[config.mk]
export PLATFORM = ihp-sg13g2
export DESIGN_NAME = count_source
export DESIGN_NICKNAME = d
export VERILOG_FILES = /design/src/rtl/count_source_pkg.sv /design/src/rtl/ovf_reporter.sv /design/src/rtl/count_source.sv
export SDC_FILE = /design/constraint.sdc
export NUM_CORES = 1
export LEC_CHECK = 0
export BUFFER_PORTS_ARGS = -buffer_cell sg13g2_buf_2
export CORE_AREA = 30 30 93 96
export CTS_CLUSTER_SIZE = 6
export DETAILED_ROUTE_END_ITERATION = 10
export DIE_AREA = 0 0 123 126
export GPL_ROUTABILITY_DRIVEN = 0
export MAX_ROUTING_LAYER = Metal4
export PLACE_DENSITY = 0.7
export SETUP_SLACK_MARGIN = 0.15
export SYNTH_ARGS = -nofsm -noshare
export SYNTH_HDL_FRONTEND = slang
export SYNTH_SLANG_ARGS = --single-unit
[constraint.sdc]
create_clock -name clk -period 1.8 [get_ports clk]
set_clock_uncertainty 0.1 [all_clocks]
set_input_delay 0.27 -clock clk [delete_from_list [all_inputs] [get_ports clk]]
set_output_delay 0.27 -clock clk [all_outputs]
set_load 0.005 [all_outputs]
[src/rtl/count_source_pkg.sv]
// Shared types and helpers for the count source and its overflow reporter.
package count_source_pkg;

  localparam int unsigned DEF_WIDTH = 8;
  localparam int unsigned DEF_EVT_W = 4;

  typedef enum logic {
    OVF_CLEAR = 1'b0,
    OVF_PEND  = 1'b1
  } ovf_state_t;

  // The count is passed zero-extended to 32 bits so one helper serves any WIDTH up to 32.
  function automatic logic is_boundary(input logic [31:0] count, input logic up,
                                       input int unsigned width);
    logic [31:0] max_val;
    max_val = 32'hFFFF_FFFF >> (32 - width);
    return up ? (count == max_val) : (count == '0);
  endfunction

endpackage

[src/rtl/ovf_reporter.sv]
// Sticky overflow flag with acknowledge, saturating event count and a one-cycle carry pulse.
module ovf_reporter
  import count_source_pkg::*;
#(
  parameter int unsigned EVT_W = DEF_EVT_W
) (
  input  logic             clk,
  input  logic             reset,
  input  logic             evt,
  input  logic             ovf_ack,
  output logic             carry,
  output logic             ovf_pending,
  output logic [EVT_W-1:0] ovf_events
);

  ovf_state_t state;
  logic       ack_live;

  // An ack only matters while a flag is pending; an event in the same cycle wins.
  assign ack_live    = ovf_ack && (state == OVF_PEND);
  assign ovf_pending = (state == OVF_PEND);

  always_ff @(posedge clk or negedge reset) begin
    if (!reset) begin
      state      <= OVF_CLEAR;
      carry      <= 1'b0;
      ovf_events <= '0;
    end else begin
      carry <= evt;

      case (state)
        OVF_CLEAR: if (evt) state <= OVF_PEND;
        OVF_PEND:  if (ovf_ack && !evt) state <= OVF_CLEAR;
        default:   state <= OVF_CLEAR;
      endcase

      if (ack_live) begin
        ovf_events <= evt ? EVT_W'(1) : '0;
      end else if (evt && (ovf_events != '1)) begin
        ovf_events <= ovf_events + EVT_W'(1);
      end
    end
  end

endmodule

[src/rtl/count_source.sv]
// Free-running up/down counter with wrap/saturate modes feeding the overflow reporter.
module count_source
  import count_source_pkg::*;
#(
  parameter int unsigned WIDTH = DEF_WIDTH,
  parameter int unsigned EVT_W = DEF_EVT_W
) (
  input  logic             clk,
  input  logic             reset,
  input  logic             en,
  input  logic             up,
  input  logic             sat_mode,
  input  logic             load,
  input  logic [WIDTH-1:0] load_val,
  input  logic             ovf_ack,
  output logic [WIDTH-1:0] count,
  output logic             carry,
  output logic             ovf_pending,
  output logic [EVT_W-1:0] ovf_events
);

  logic             boundary;
  logic [WIDTH-1:0] count_next;

  // Load masks the step, so a load never raises an event.
  assign boundary = en && !load && is_boundary(32'(count), up, WIDTH);

  always_comb begin
    count_next = count;
    if (load) begin
      count_next = load_val;
    end else if (en) begin
      if (boundary && sat_mode) begin
        count_next = count;
      end else if (up) begin
        count_next = count + WIDTH'(1);
      end else begin
        count_next = count - WIDTH'(1);
      end
    end
  end

  always_ff @(posedge clk or negedge reset) begin
    if (!reset) begin
      count <= '0;
    end else begin
      count <= count_next;
    end
  end

  ovf_reporter #(
    .EVT_W(EVT_W)
  ) u_reporter (
    .clk        (clk),
    .reset      (reset),
    .evt        (boundary),
    .ovf_ack    (ovf_ack),
    .carry      (carry),
    .ovf_pending(ovf_pending),
    .ovf_events (ovf_events)
  );

endmodule
* Yosys cells after proc, flatten, opt, wreduce, memory -nomap -nowiden *
Index checks and enable logic that the tools add are counted.
Widths: inputs -> output; s select.

word-level totals
  flip-flop bits (word level) = 14
  latch bits = 0
  memory bits (writable) = 0
  memory bits (read-only) = 0
  input port bits = 15
  logic and storage cells = 34
  memories = 0

cells by class
  add/sub/neg operators = 3
  multiply operators = 0
  divide/modulo/power cells = 0
  order comparisons = 0
  equality and inequality tests = 3
  shifts and indexed selects = 0
  mux-type cells = 11
  bitwise gates (word level) = 1
  reductions and logical operators = 12

operators with widths
  kind                 count
  $mux 8               4
  $add 8x1->8 const B  1
  $eq 8x8->1 const B   1
  $logic_not 8->1      1
  $mux 4               2
  $sub 8x1->8 const B  1
  $logic_and 1x1->1    6
  $add 4x1->4 const B  1
  $mux 1               4
  $ne 4x4->1 const B   1
  $reduce_bool 2->1    2
  $logic_not 1->1      2
  $ne 2x2->1 const B   1
  $pmux 1 s2           1
  $reduce_and 2->1     1
  $not 1->1            1

* Depth between registers and ports, before layout *
Gate-level depths: netlist of the first run.

  depth after elaboration = 7
  depth in mapped cells = 7

* Hierarchy *
A second synthesis of the first run with hierarchy kept.

unflattened totals
  cells, all modules = 104
  area, all modules = 1,602.0 um2

modules (own cells, without submodules)
  module        times used  cells each  area each (um2)  sequential area each (um2)
  count_source  1           80          1,141.2          391.9
  ovf_reporter  1           24          460.8            293.9

* Worst setup path before layout of the first run *
OpenSTA, ideal clock, no wires.

  path type = register to register
  from = register count[0]
  to = register count[4]
  arrival time = 1,065 ps
  data required time = 1,578 ps
  setup slack = 513 ps
  cell stages (with the launch flop) = 8
  buffers on the path = 2
  period minus slack after synthesis = 1,287 ps
  path through = dfrbpq_1 and4_1 buf_4 and4_1 buf_1 nor4_1 xor2_1 mux2_1

between the ends
  longest elaborated chain between the ends = 6

ends and longest elaborated chain
  what                                                 RTL line            text
  start: declaration                                   count_source.sv:16  output logic [WIDTH-1:0] count,
  start signal: assignment                             count_source.sv:47  count <= count_next;
  branches (longest 6 deep; another with $sub 8x1->8)  --

Several ways; the timed one is not identified. The select of a mux whose other input is x is not followed.
A chain may end at the register's enable or synchronous reset.

* Final worst setup path of the first run *
  from = register count[2]
  to = register count[4]

The elaborated chain is that of the path after synthesis.

==> results.txt, run 1 <==
Critical Path Start Type -> register
# nets final -> 148
area fraction in compound gates after synthesis -> 10.56%
Fill cells -> 254
Synth top area share -> 42.05%
final non-filler cell total -> 131
syn_nets -> 117
simple-gate portion of the synthesized area -> 30.26%
largest family of logic cells by synthesized area -> simple AND/OR/NAND/NOR gates
clock tree buffer depth -> 2
die area -> 15,500 um^2
initial drt markers -> 94
# IOs -> 29
antenna cells -> 0
sequential share of power -> 69.4%
via count -> 825
FF/Latch Area -> 685.8 um^2
share of cells above drive strength 1 -> 26.72%
R2R Path Start -> count[2]
Cells after Synth -> 102
Avg Cell Area, Syn -> 15.99 um^2
crit path cell chain -> nor4_2 > and4_1 > nor4_1 > xor2_1 > mux2_1
initial core utilization -> 40.68%
FMAX -> 709.6 MHz
worst reg2reg endpoint -> count[4]
I/O Buffers -> 28
Rel. slew slack -> 88.23%
CTS H-Tree Depth -> 1
Slew @ Worst Pin -> 0.2952 ns
postcts setup bufs -> 0
portion of netlist area occupied by mux cells -> 4.450%
multi-input logic area -> 854.6 um^2
post-route setup TNS -> 0 ns
post-cts hold buffer count -> 0
maxcap violations -> 0
Critical Path AT -> 1.38 ns
area delta synth->final -> 14.79%
number of synthesized register bits -> 14
Psw -> 0.1457 mW
Std-Cell Rows -> 17
pin count of the biggest net entering global routing -> 9
total grt overflow -> 0
largest vdd supply drop -> 0.002760 V
YS warnings -> 1
antenna violations before repair -> 0
first-pass GRT wire length -> 5364 um
clk root buf -> buf_2
Internal -> 0.5343 mW
Clk network pwr share -> 14.4%
TritonCTS clock tree -> done
Hold Vio Cnt, Final -> 0
final worst path period need -> 1.409 ns
CP Class -> reg2reg
outcome -> completed
sw frac -> 21.42%
leading area contributor after synthesis -> dfrbpq_1
FF-to-FF path depth -> 5
Logic pwr share -> 16.2%
slowest CP cell -> nor4_2
Crit path max-delay family -> simple AND/OR/NAND/NOR gates
max-slew violation count -> 0
Worst Setup End Kind -> register
Leak -> 139.8 nW
dpl cells -> 128
required time of the critical path -> 1.77 ns
CTS buffer count -> 3
register area share after synthesis -> 42.05%
synthesized cell area -> 1631 um^2
RSZ-0062 raised after global routing -> false
DIE HEIGHT -> 126 um
WL per Instance -> 27.23 um
min-delay src -> load_val[0]
DRC violations left -> 0
Max stage delay on crit path -> 0.31 ns
hold path depth -> 3
crit share post-route -> 78.30%
placed wire-length estimate -> 2921 um
drt total wl -> 3567 um
Sink Count -> 14
Vias/cell -> 6.298
Well Taps -> 0
Crit path buffers/inverters -> 0
pwr dens -> 363.2 nW/um^2
Resized cells post-CTS -> 0
core area -> 4010 um^2
final setup vio count -> 0
R2R Setup Slk -> 0.39 ns
largest cells by area after synthesis -> dfrbpq_1 42%, mux2_1 4.4%, xnor2_1 4.4%, and3_1 3.9%, nand3_1 3.9%
worst skew pair latency -> 0.18 ns
Clock Pin Slew Worst Setup and Hold Paths -> 0.08 ns
Total GRT Usage -> 4.319%
post-route ant nets -> 0
crit-path max FO -> 7
pins over their fanout limit -> 0
Yosys cell types -> 27
vias in the first global route -> 806
Die X -> 123 um
Hold Crit Class -> in2reg
drt pass-1 iters -> 4
XOR/XNOR share of the synthesized area -> 7.120%
Hold EP -> count[0]
area by class of cell:
| type | count | share of cell area [%] |
|---|---|---|
| repair buffers | 31 | 14.73 |
| multi-input cells | 78 | 45.64 |
| inverters | 5 | 1.550 |
| flip-flops and latches | 14 | 36.63 |
| clock buffers | 3 | 1.453 |
cells in the final DEF (no fill, tap or decap):
cell type / synthesis / routed
buf_2: 1 / 31
dfrbpq_1: 14 / 14
and4_1: 3 / 3
inv_1: 4 / 4
a22oi_1: 5 / 5
inv_2: 1 / 1
nand2b_1: 2 / 2
nor2_1: 4 / 4
nor4_2: 1 / 1
nor3_2: 1 / 1
and3_1: 5 / 5
a21oi_1: 4 / 4
nor4_1: 4 / 4
nand3_1: 7 / 7
xor2_1: 3 / 3
mux2_1: 4 / 4
nand4_1: 4 / 4
nand2_1: 7 / 7
a21oi_2: 1 / 1
nor3_1: 7 / 7
and2_1: 4 / 4
a21o_1: 1 / 1
xnor2_1: 5 / 5
buf_1: 2 / 3
o21ai_1: 6 / 6
flip-flops by register name, summed over array words and instances, names as in the netlist:
signal	count
u_reporter.ovf_pending	1
u_reporter.ovf_events	4
count	8
u_reporter.carry	1
how the worst max path moves through the flow:
stage / startpoint / to / slack, ns / cells past startpoint
4_1_cts: count[2] / count[4] / 0.40 / 5
3_5_place_dp: up / count[4] / 0.30 / 6
3_3_place_gp: up / u_reporter.ovf_events[2] / 0.36 / 6
6_report: count[2] / count[4] / 0.39 / 5
2_1_floorplan: count[0] / count[4] / 0.51 / 7
5_1_grt: count[2] / u_reporter.ovf_events[2] / 0.28 / 5
cell usage after synthesis, drive strengths merged:
library cell and n:
a22oi 5, o21ai 6, mux2 4, nand3 7
buf 5, a21o 1, and4 3, nor2 4
xnor2 5, dfrbpq 14, nor4 5, and3 5
nand2 7, nand2b 2, and2 4, xor2 3
nor3 8, nand4 4, a21oi 5, inv 5
worst register-to-register path: cells and delay by family (launching register included):
kind / cells / stage delay (ns)
simple gates: 3 / 0.73
flops: 1 / 0.26
mux: 1 / 0.12
xor+xnor: 1 / 0.11
power by group through the flow:
| stage | Combinational [mW] | Sequential (mW) | Clock [mW] |
|---|---|---|---|
| finish | 0.110 | 0.472 | 0.0976 |
| global placement | 0.110 | 0.480 | 0 |
| global route | 0.121 | 0.474 | 0.112 |
| CTS | 0.112 | 0.472 | 0.101 |
| floorplan | 0.0686 | 0.475 | 0 |
| detailed placement | 0.111 | 0.481 | 0 |
kinds of logic (layout without fill, tap and decap cells):
group | after synthesis | after routing
AND/OR/NAND/NOR | 49 | 49
buffers and inverters | 10 | 39
flip-flops | 14 | 14
XOR/XNOR | 8 | 8
multiplexers | 4 | 4
AO/OA/AOI/OAI | 17 | 17
layer usage:
metal / GRT usage, % / share of wire (%) / wire length (um) / vias to the layer above
Metal1: - / - / - / 440
Metal2: 7.649 / 52 / 1838 / 369
Metal3: 5.065 / 47 / 1670 / 16
Metal4: 0 / 1.6 / 57 / 0
Metal5: - / 0 / 0 / -
per-stage QoR:
step	cell area, um^2	hold slack (ns)	power [mW]	utilization (%)	setup WS [ns]
CTS	1872	0.1403	0.6852	46.70	0.4002
floorplan	1631	0.2105	0.5436	-	0.5130
detailed placement	1845	0.2242	0.5923	46.02	0.3047
global placement	1845	0.2149	0.5896	46.02	0.3598
global route	1872	0.1248	0.7075	46.70	0.2827
finish	1872	0.1457	0.6801	46.70	0.3907
Note: power is estimated with default switching activity, not from simulation.
==> inputs of run 2 (changes only) <==
Settings changed: PLACE_DENSITY 0.7 to 0.73.
Clock period 1.8 ns to 1.2 ns, I/O delays scaled along.
==> results.txt, run 2 (same netlist as run 1, synthesis figures left out) <==
Well Taps -> 0 (unchanged)
Worst Setup End Kind -> register (unchanged)
max-slew violation count -> 0 (unchanged)
placed wire-length estimate -> 3165 um (was 2921 um)
Sink Count -> 14 (unchanged)
DRC violations left -> 0 (unchanged)
final non-filler cell total -> 155 (was 131)
Rel. slew slack -> 93.57% (was 88.23%)
core area -> 4010 um^2 (unchanged)
total grt overflow -> 0 (unchanged)
CP startpoint -> count[2] (unchanged)
Crit path max-delay family -> simple AND/OR/NAND/NOR gates (unchanged)
RSZ-0062 raised after global routing -> true (was false)
FMAX -> 840.0 MHz (was 709.6 MHz)
crit share post-route -> 99.20% (was 78.30%)
die area -> 15,500 um^2 (unchanged)
register with the most flip-flops -> count (unchanged)
Metal4 wire length -> 80 um (was 57 um)
CTS buffer count -> 3 (unchanged)
final worst path period need -> 1.190 ns (was 1.409 ns)
DIE HEIGHT -> 126 um (unchanged)
R2R Path Start -> count[2] (unchanged)
initial drt markers -> 67 (was 94)
worst reg2reg endpoint -> count[0] (was count[4])
pwr dens -> 504.4 nW/um^2 (was 363.2 nW/um^2)
area delta synth->final -> 31.03% (was 14.79%)
CTS H-Tree Depth -> 1 (unchanged)
pins over their fanout limit -> 0 (unchanged)
FF-to-FF path depth -> 5 (unchanged)
share of cells above drive strength 1 -> 36.77% (was 26.72%)
Largest regs -> count x8, u_reporter.ovf_events x4 (unchanged)
worst skew pair latency -> 0.18 ns (about the same)
length of routed Metal3 wiring -> 1639 um (was 1670 um)
via count -> 928 (was 825)
commonest cells after routing, fill and taps aside -> 38 x buf_2, 20 x buf_1, 10 x dfrbpq_1, 7 x nand3_1, 7 x nand2_1 (was 31 x buf_2, 14 x dfrbpq_1, 7 x nand3_1, 7 x nand2_1, 7 x nor3_1)
required time of the critical path -> 1.15 ns (was 1.77 ns)
first-pass GRT wire length -> 5860 um (was 5364 um)
Total GRT Usage -> 4.714% (was 4.319%)
stages on the worst setup path -> 5 (unchanged)
Crit path buffers/inverters -> 0 (unchanged)
most common cell after layout, fill and taps aside -> buf_2 (unchanged)
maxcap violations -> 0 (unchanged)
R2R Setup Slk -> 0.01 ns (was 0.39 ns)
final setup vio count -> 0 (unchanged)
clock tree buffer depth -> 2 (unchanged)
final core utilization -> 53.30% (was 46.70%)
post-route ant nets -> 0 (unchanged)
Slew @ Worst Pin -> 0.1613 ns (was 0.2952 ns)
pin count of the biggest net entering global routing -> 9 (unchanged)
multi-input logic area -> 925.3 um^2 (was 854.6 um^2)
Hold Crit Class -> in2reg (unchanged)
crit-path max FO -> 7 (unchanged)
antenna violations before repair -> 0 (unchanged)
outcome -> completed (unchanged)
Die X -> 123 um (unchanged)
I/O Buffers -> 28 (unchanged)
CP Class -> reg2reg (unchanged)
crit path to -> count[0] (was count[4])
Largest register FFs -> 8 (unchanged)
Std-Cell Rows -> 17 (unchanged)
vias in the first global route -> 905 (was 806)
clk root buf -> buf_2 (unchanged)
slowest CP cell -> and4_2 (was nor4_2)
# nets final -> 171 (was 148)
Metal2 Wirelength -> 2256 um (was 1838 um)
initial core utilization -> 40.68% (unchanged)
Clock Pin Slew Worst Setup and Hold Paths -> 0.08 ns (about the same)
largest vdd supply drop -> 0.003399 V (was 0.002760 V)
# IOs -> 29 (unchanged)
TritonCTS clock tree -> done (unchanged)
Vias/cell -> 5.987 (was 6.298)
dpl cells -> 143 (was 128)
Leak -> 128.5 nW (was 139.8 nW)
Hold Vio Cnt, Final -> 0 (unchanged)
hold_ws -> 0.05493 ns (was 0.1457 ns)
Max stage delay on crit path -> 0.26 ns (was 0.31 ns)
WL per Instance -> 25.65 um (was 27.23 um)
drt pass-1 iters -> 4 (unchanged)
crit path cell chain -> and4_1 > and4_2 > nor3_1 > xnor2_1 > o21ai_1 (was nor4_2 > and4_1 > nor4_1 > xor2_1 > mux2_1)
Critical Path AT -> 1.14 ns (was 1.38 ns)
Critical Path Start Type -> register (unchanged)
antenna cells -> 0 (unchanged)
FF/Latch Area -> 693.1 um^2 (was 685.8 um^2)
top layer in use -> Metal4 (unchanged)
Fill cells -> 228 (was 254)
drt total wl -> 3976 um (was 3567 um)
[run 2: changes by cell type in the layout (fill, tap and decap cells not counted), sizes merged]
| cell | delta |
|---|---|
| buf | +24 |
[run 2: power breakdown]
part           switching (mW)  internal (mW)
Combinational           0.110          0.111
Sequential             0.0301          0.670
Clock                  0.0968         0.0597
Total                   0.237          0.841
[run 2: metrics by stage]
step / setup slack, ns / total power, mW / TNS [ns] / cell area, um^2
after floorplan: 0.006079 / 0.8221 / 0 / 1695
after global placement: -0.04854 / 0.9076 / -0.2057 / 1980
after detailed placement: -0.06836 / 0.9150 / -0.3711 / 1980
after CTS: 0.02286 / 1.071 / 0 / 2063
after global routing: -0.08106 / 1.124 / -0.5106 / 2137
final: 0.009579 / 1.078 / 0 / 2137
[run 2: layout make-up]
type,instances,share of cell area [%]
Multi-Input combinational cell,78,43.29
Sequential cell,14,32.43
Timing Repair Buffer,54,21.31
Clock buffer,4,1.613
Inverter,5,1.358
[run 2: timing repair]
| item | in CTS | in global routing |
|---|---|---|
| resized for setup | 8 | 8 |
| pin swaps | 8 | 8 |
| endpoints found under the setup margin | 13 | 13 |
| setup buffers | 3 | 5 |
| hold buffers | 0 | 0 |
[run 2: routing by layer]
layer / global-route usage [%] / up-vias
Metal5: - / -
Metal4: 0 / 0
Metal3: 5.245 / 24
Metal2: 8.724 / 415
Metal1: - / 489
[run 2: worst min path at each step]
stage	startpoint	end	slack [ns]	depth (start not counted)
6_report	load_val[2]	count[2]	0.05	3
3_3_place_gp	u_reporter.ovf_pending	u_reporter.ovf_events[3]	0.21	1
5_1_grt	load_val[2]	count[2]	0.03	3
3_5_place_dp	u_reporter.ovf_pending	u_reporter.ovf_events[3]	0.22	1
4_1_cts	ovf_ack	u_reporter.ovf_events[3]	0.05	2
2_1_floorplan	ovf_ack	u_reporter.ovf_events[3]	0.16	1
[run 2: worst reg2reg max path: stages (launching register included)]
cell and delay, ns:
dfrbpq_2 0.22, and4_1 0.20, and4_2 0.26, nor3_1 0.07, xnor2_1 0.11, o21ai_1 0.10
==> inputs of run 3 (changes only) <==
--- a/config.mk
+++ b/config.mk
@@ -6,12 +6,12 @@
 export NUM_CORES = 1
 export LEC_CHECK = 0
-export BUFFER_PORTS_ARGS = -buffer_cell sg13g2_buf_2
 export CORE_AREA = 30 30 93 96
 export CTS_CLUSTER_SIZE = 6
 export DETAILED_ROUTE_END_ITERATION = 10
 export DIE_AREA = 0 0 123 126
+export DONT_BUFFER_PORTS = 1
 export GPL_ROUTABILITY_DRIVEN = 0
 export MAX_ROUTING_LAYER = Metal4
-export PLACE_DENSITY = 0.73
+export PLACE_DENSITY = 0.64
 export SETUP_SLACK_MARGIN = 0.15
 export SYNTH_ARGS = -nofsm -noshare
==> constraint.sdc (replaced) <==
create_clock -name clk -period 1.2 [get_ports clk]
set_clock_uncertainty 0.1 [all_clocks]
set_input_delay 0.24 -clock clk [delete_from_list [all_inputs] [get_ports clk]]
set_output_delay 0.24 -clock clk [all_outputs]
set_load 0.005 [all_outputs]
==> results.txt, run 3 (same netlist as run 1, synthesis figures left out) <==
clk root buf -> buf_2 (unchanged)
Hold Crit Class -> in2reg (unchanged)
Sink Count -> 14 (unchanged)
TritonCTS clock tree -> done (unchanged)
post-route ant nets -> 0 (unchanged)
# IOs -> 29 (unchanged)
R2R Setup Slk -> -0.04 ns (was 0.01 ns)
area delta synth->final -> 13.24% (was 31.03%)
final setup vio count -> 10 (was 0)
Clock Pin Slew Worst Setup and Hold Paths -> 0.08 ns (about the same)
core area -> 4010 um^2 (unchanged)
worst skew pair latency -> 0.18 ns (about the same)
Leak -> 141.6 nW (was 128.5 nW)
post-route setup TNS -> -0.2136 ns (was 0 ns)
total grt overflow -> 0 (unchanged)
Well Taps -> 0 (unchanged)
Total GRT Usage -> 4.679% (was 4.714%)
Vias/cell -> 7.016 (was 5.987)
WL per Instance -> 31.39 um (was 25.65 um)
Metal4 GRT Util -> 0% (unchanged)
Critical Path AT -> 1.22 ns (was 1.14 ns)
CP Class -> reg2reg (unchanged)
FMAX -> 804.1 MHz (was 840.0 MHz)
initial drt markers -> 92 (was 67)
failing checks -> setup timing
Place WS -> -0.03117 ns (was -0.06836 ns)
crit path to -> count[5] (was count[0])
hold_ws -> 0.03116 ns (was 0.05493 ns)
vias in the first global route -> 795 (was 905)
largest vdd supply drop -> 0.004687 V (was 0.003399 V)
most common cell after layout, fill and taps aside -> buf_1 (was buf_2)
RSZ-0062 raised after global routing -> true (unchanged)
Hold Vio Cnt, Final -> 0 (unchanged)
maxcap violations -> 0 (unchanged)
pwr dens -> 553.0 nW/um^2 (was 504.4 nW/um^2)
first-pass GRT wire length -> 5868 um (was 5860 um)
Largest register FFs -> 8 (unchanged)
register with the most flip-flops -> count (unchanged)
CP startpoint -> count[0] (was count[2])
initial core utilization -> 40.68% (unchanged)
FF-to-FF path depth -> 6 (was 5)
via count -> 856 (was 928)
die area -> 15,500 um^2 (unchanged)
crit-path max FO -> 7 (unchanged)
final non-filler cell total -> 122 (was 155)
most used routing layer -> Metal2 (unchanged)
# nets final -> 138 (was 171)
CTS H-Tree Depth -> 1 (unchanged)
Die X -> 123 um (unchanged)
Rel. slew slack -> 93.44% (was 93.57%)
Largest regs -> count x8, u_reporter.ovf_events x4 (unchanged)
antenna violations before repair -> 0 (unchanged)
drt pass-1 iters -> 4 (unchanged)
DIE HEIGHT -> 126 um (unchanged)
Worst Setup End Kind -> register (unchanged)
CTS buffer count -> 3 (unchanged)
GR Util Metal2 -> 9.053% (was 8.724%)
I/O Buffers -> 0 (was 28)
drt total wl -> 3829 um (was 3976 um)
R2R Path Start -> count[0] (was count[2])
required time of the critical path -> 1.17 ns (was 1.15 ns)
antenna cells -> 0 (unchanged)
Critical Path Start Type -> register (unchanged)
dpl cells -> 114 (was 143)
placed wire-length estimate -> 2957 um (was 3165 um)
commonest cells after routing, fill and taps aside -> 16 x buf_1, 10 x dfrbpq_1, 8 x buf_2, 7 x nand3_1, 7 x nand2_1 (was 38 x buf_2, 20 x buf_1, 10 x dfrbpq_1, 7 x nand3_1, 7 x nand2_1)
share of cells above drive strength 1 -> 21.31% (was 36.77%)
post-cts hold buffer count -> 0 (unchanged)
outcome -> finished with violations (was completed)
DRC violations left -> 0 (unchanged)
max-slew violation count -> 0 (unchanged)
Std-Cell Rows -> 17 (unchanged)
Slew @ Worst Pin -> 0.1644 ns (was 0.1613 ns)
pins over their fanout limit -> 0 (unchanged)
clock tree buffer depth -> 2 (unchanged)
GR Util Metal3 -> 4.908% (was 5.245%)
worst reg2reg endpoint -> count[5] (was count[0])
setup ws final -> -0.04366 ns (was 0.009579 ns)
final worst path period need -> 1.244 ns (was 1.190 ns)
crit share post-route -> 103.6% (was 99.20%)
pin count of the biggest net entering global routing -> 15 (was 9)
[run 3: changes by cell type in the layout (fill, tap and decap cells not counted), sizes merged]
cell,before,now
buf,58,25
[run 3: worst min-delay path by stage]
stage | start | endpoint | cells after the start
global route | load | count[2] | 1
floorplan | u_reporter.ovf_pending | u_reporter.ovf_events[3] | 1
global placement | load | count[1] | 1
detailed placement | load | count[2] | 1
CTS | load | count[2] | 1
finish | load | count[2] | 1
[run 3: area by class of cell]
class                           count  area [um^2]
Multi-Input combinational cell     78        912.6
Clock buffer                        4        34.47
Sequential cell                    14        693.1
Timing Repair Buffer               21        177.8
Fill cell                         251         2163
Inverter                            5        29.03
[run 3: power by group]
| part | internal, mW | switching [mW] |
|---|---|---|
| sequential | 0.671 | 0.0337 |
| clock | 0.0597 | 0.0952 |
| combinational | 0.0817 | 0.0803 |
| total | 0.812 | 0.209 |
[run 3: stage by stage]
step	total power [mW]	util (%)	area, um^2
floorplan	0.8208	-	1686
global placement	0.8611	42.94	1722
detailed placement	0.8658	42.94	1722
CTS	1.027	45.43	1822
global route	1.064	46.06	1847
finish	1.021	46.06	1847
[run 3: worst max-delay path, stage by stage (launching register included)]
cell and delay [ns]:
dfrbpq_2 0.22, nor4_2 0.16, buf_2 0.12, and4_2 0.24, nor4_2 0.08, xnor2_1 0.10
mux2_1 0.12
[run 3: repair_timing]
action                     CTS  global route
cloned                       0             0
setup buffers                3             1
pin swaps                   14             7
setup endpoints to repair   14            14
resized for setup            9             2
[run 3: layer usage]
metal	vias to the layer above	wire (um)
Metal5	-	0
Metal1	426	-
Metal4	0	87
Metal3	25	1581
Metal2	405	2161
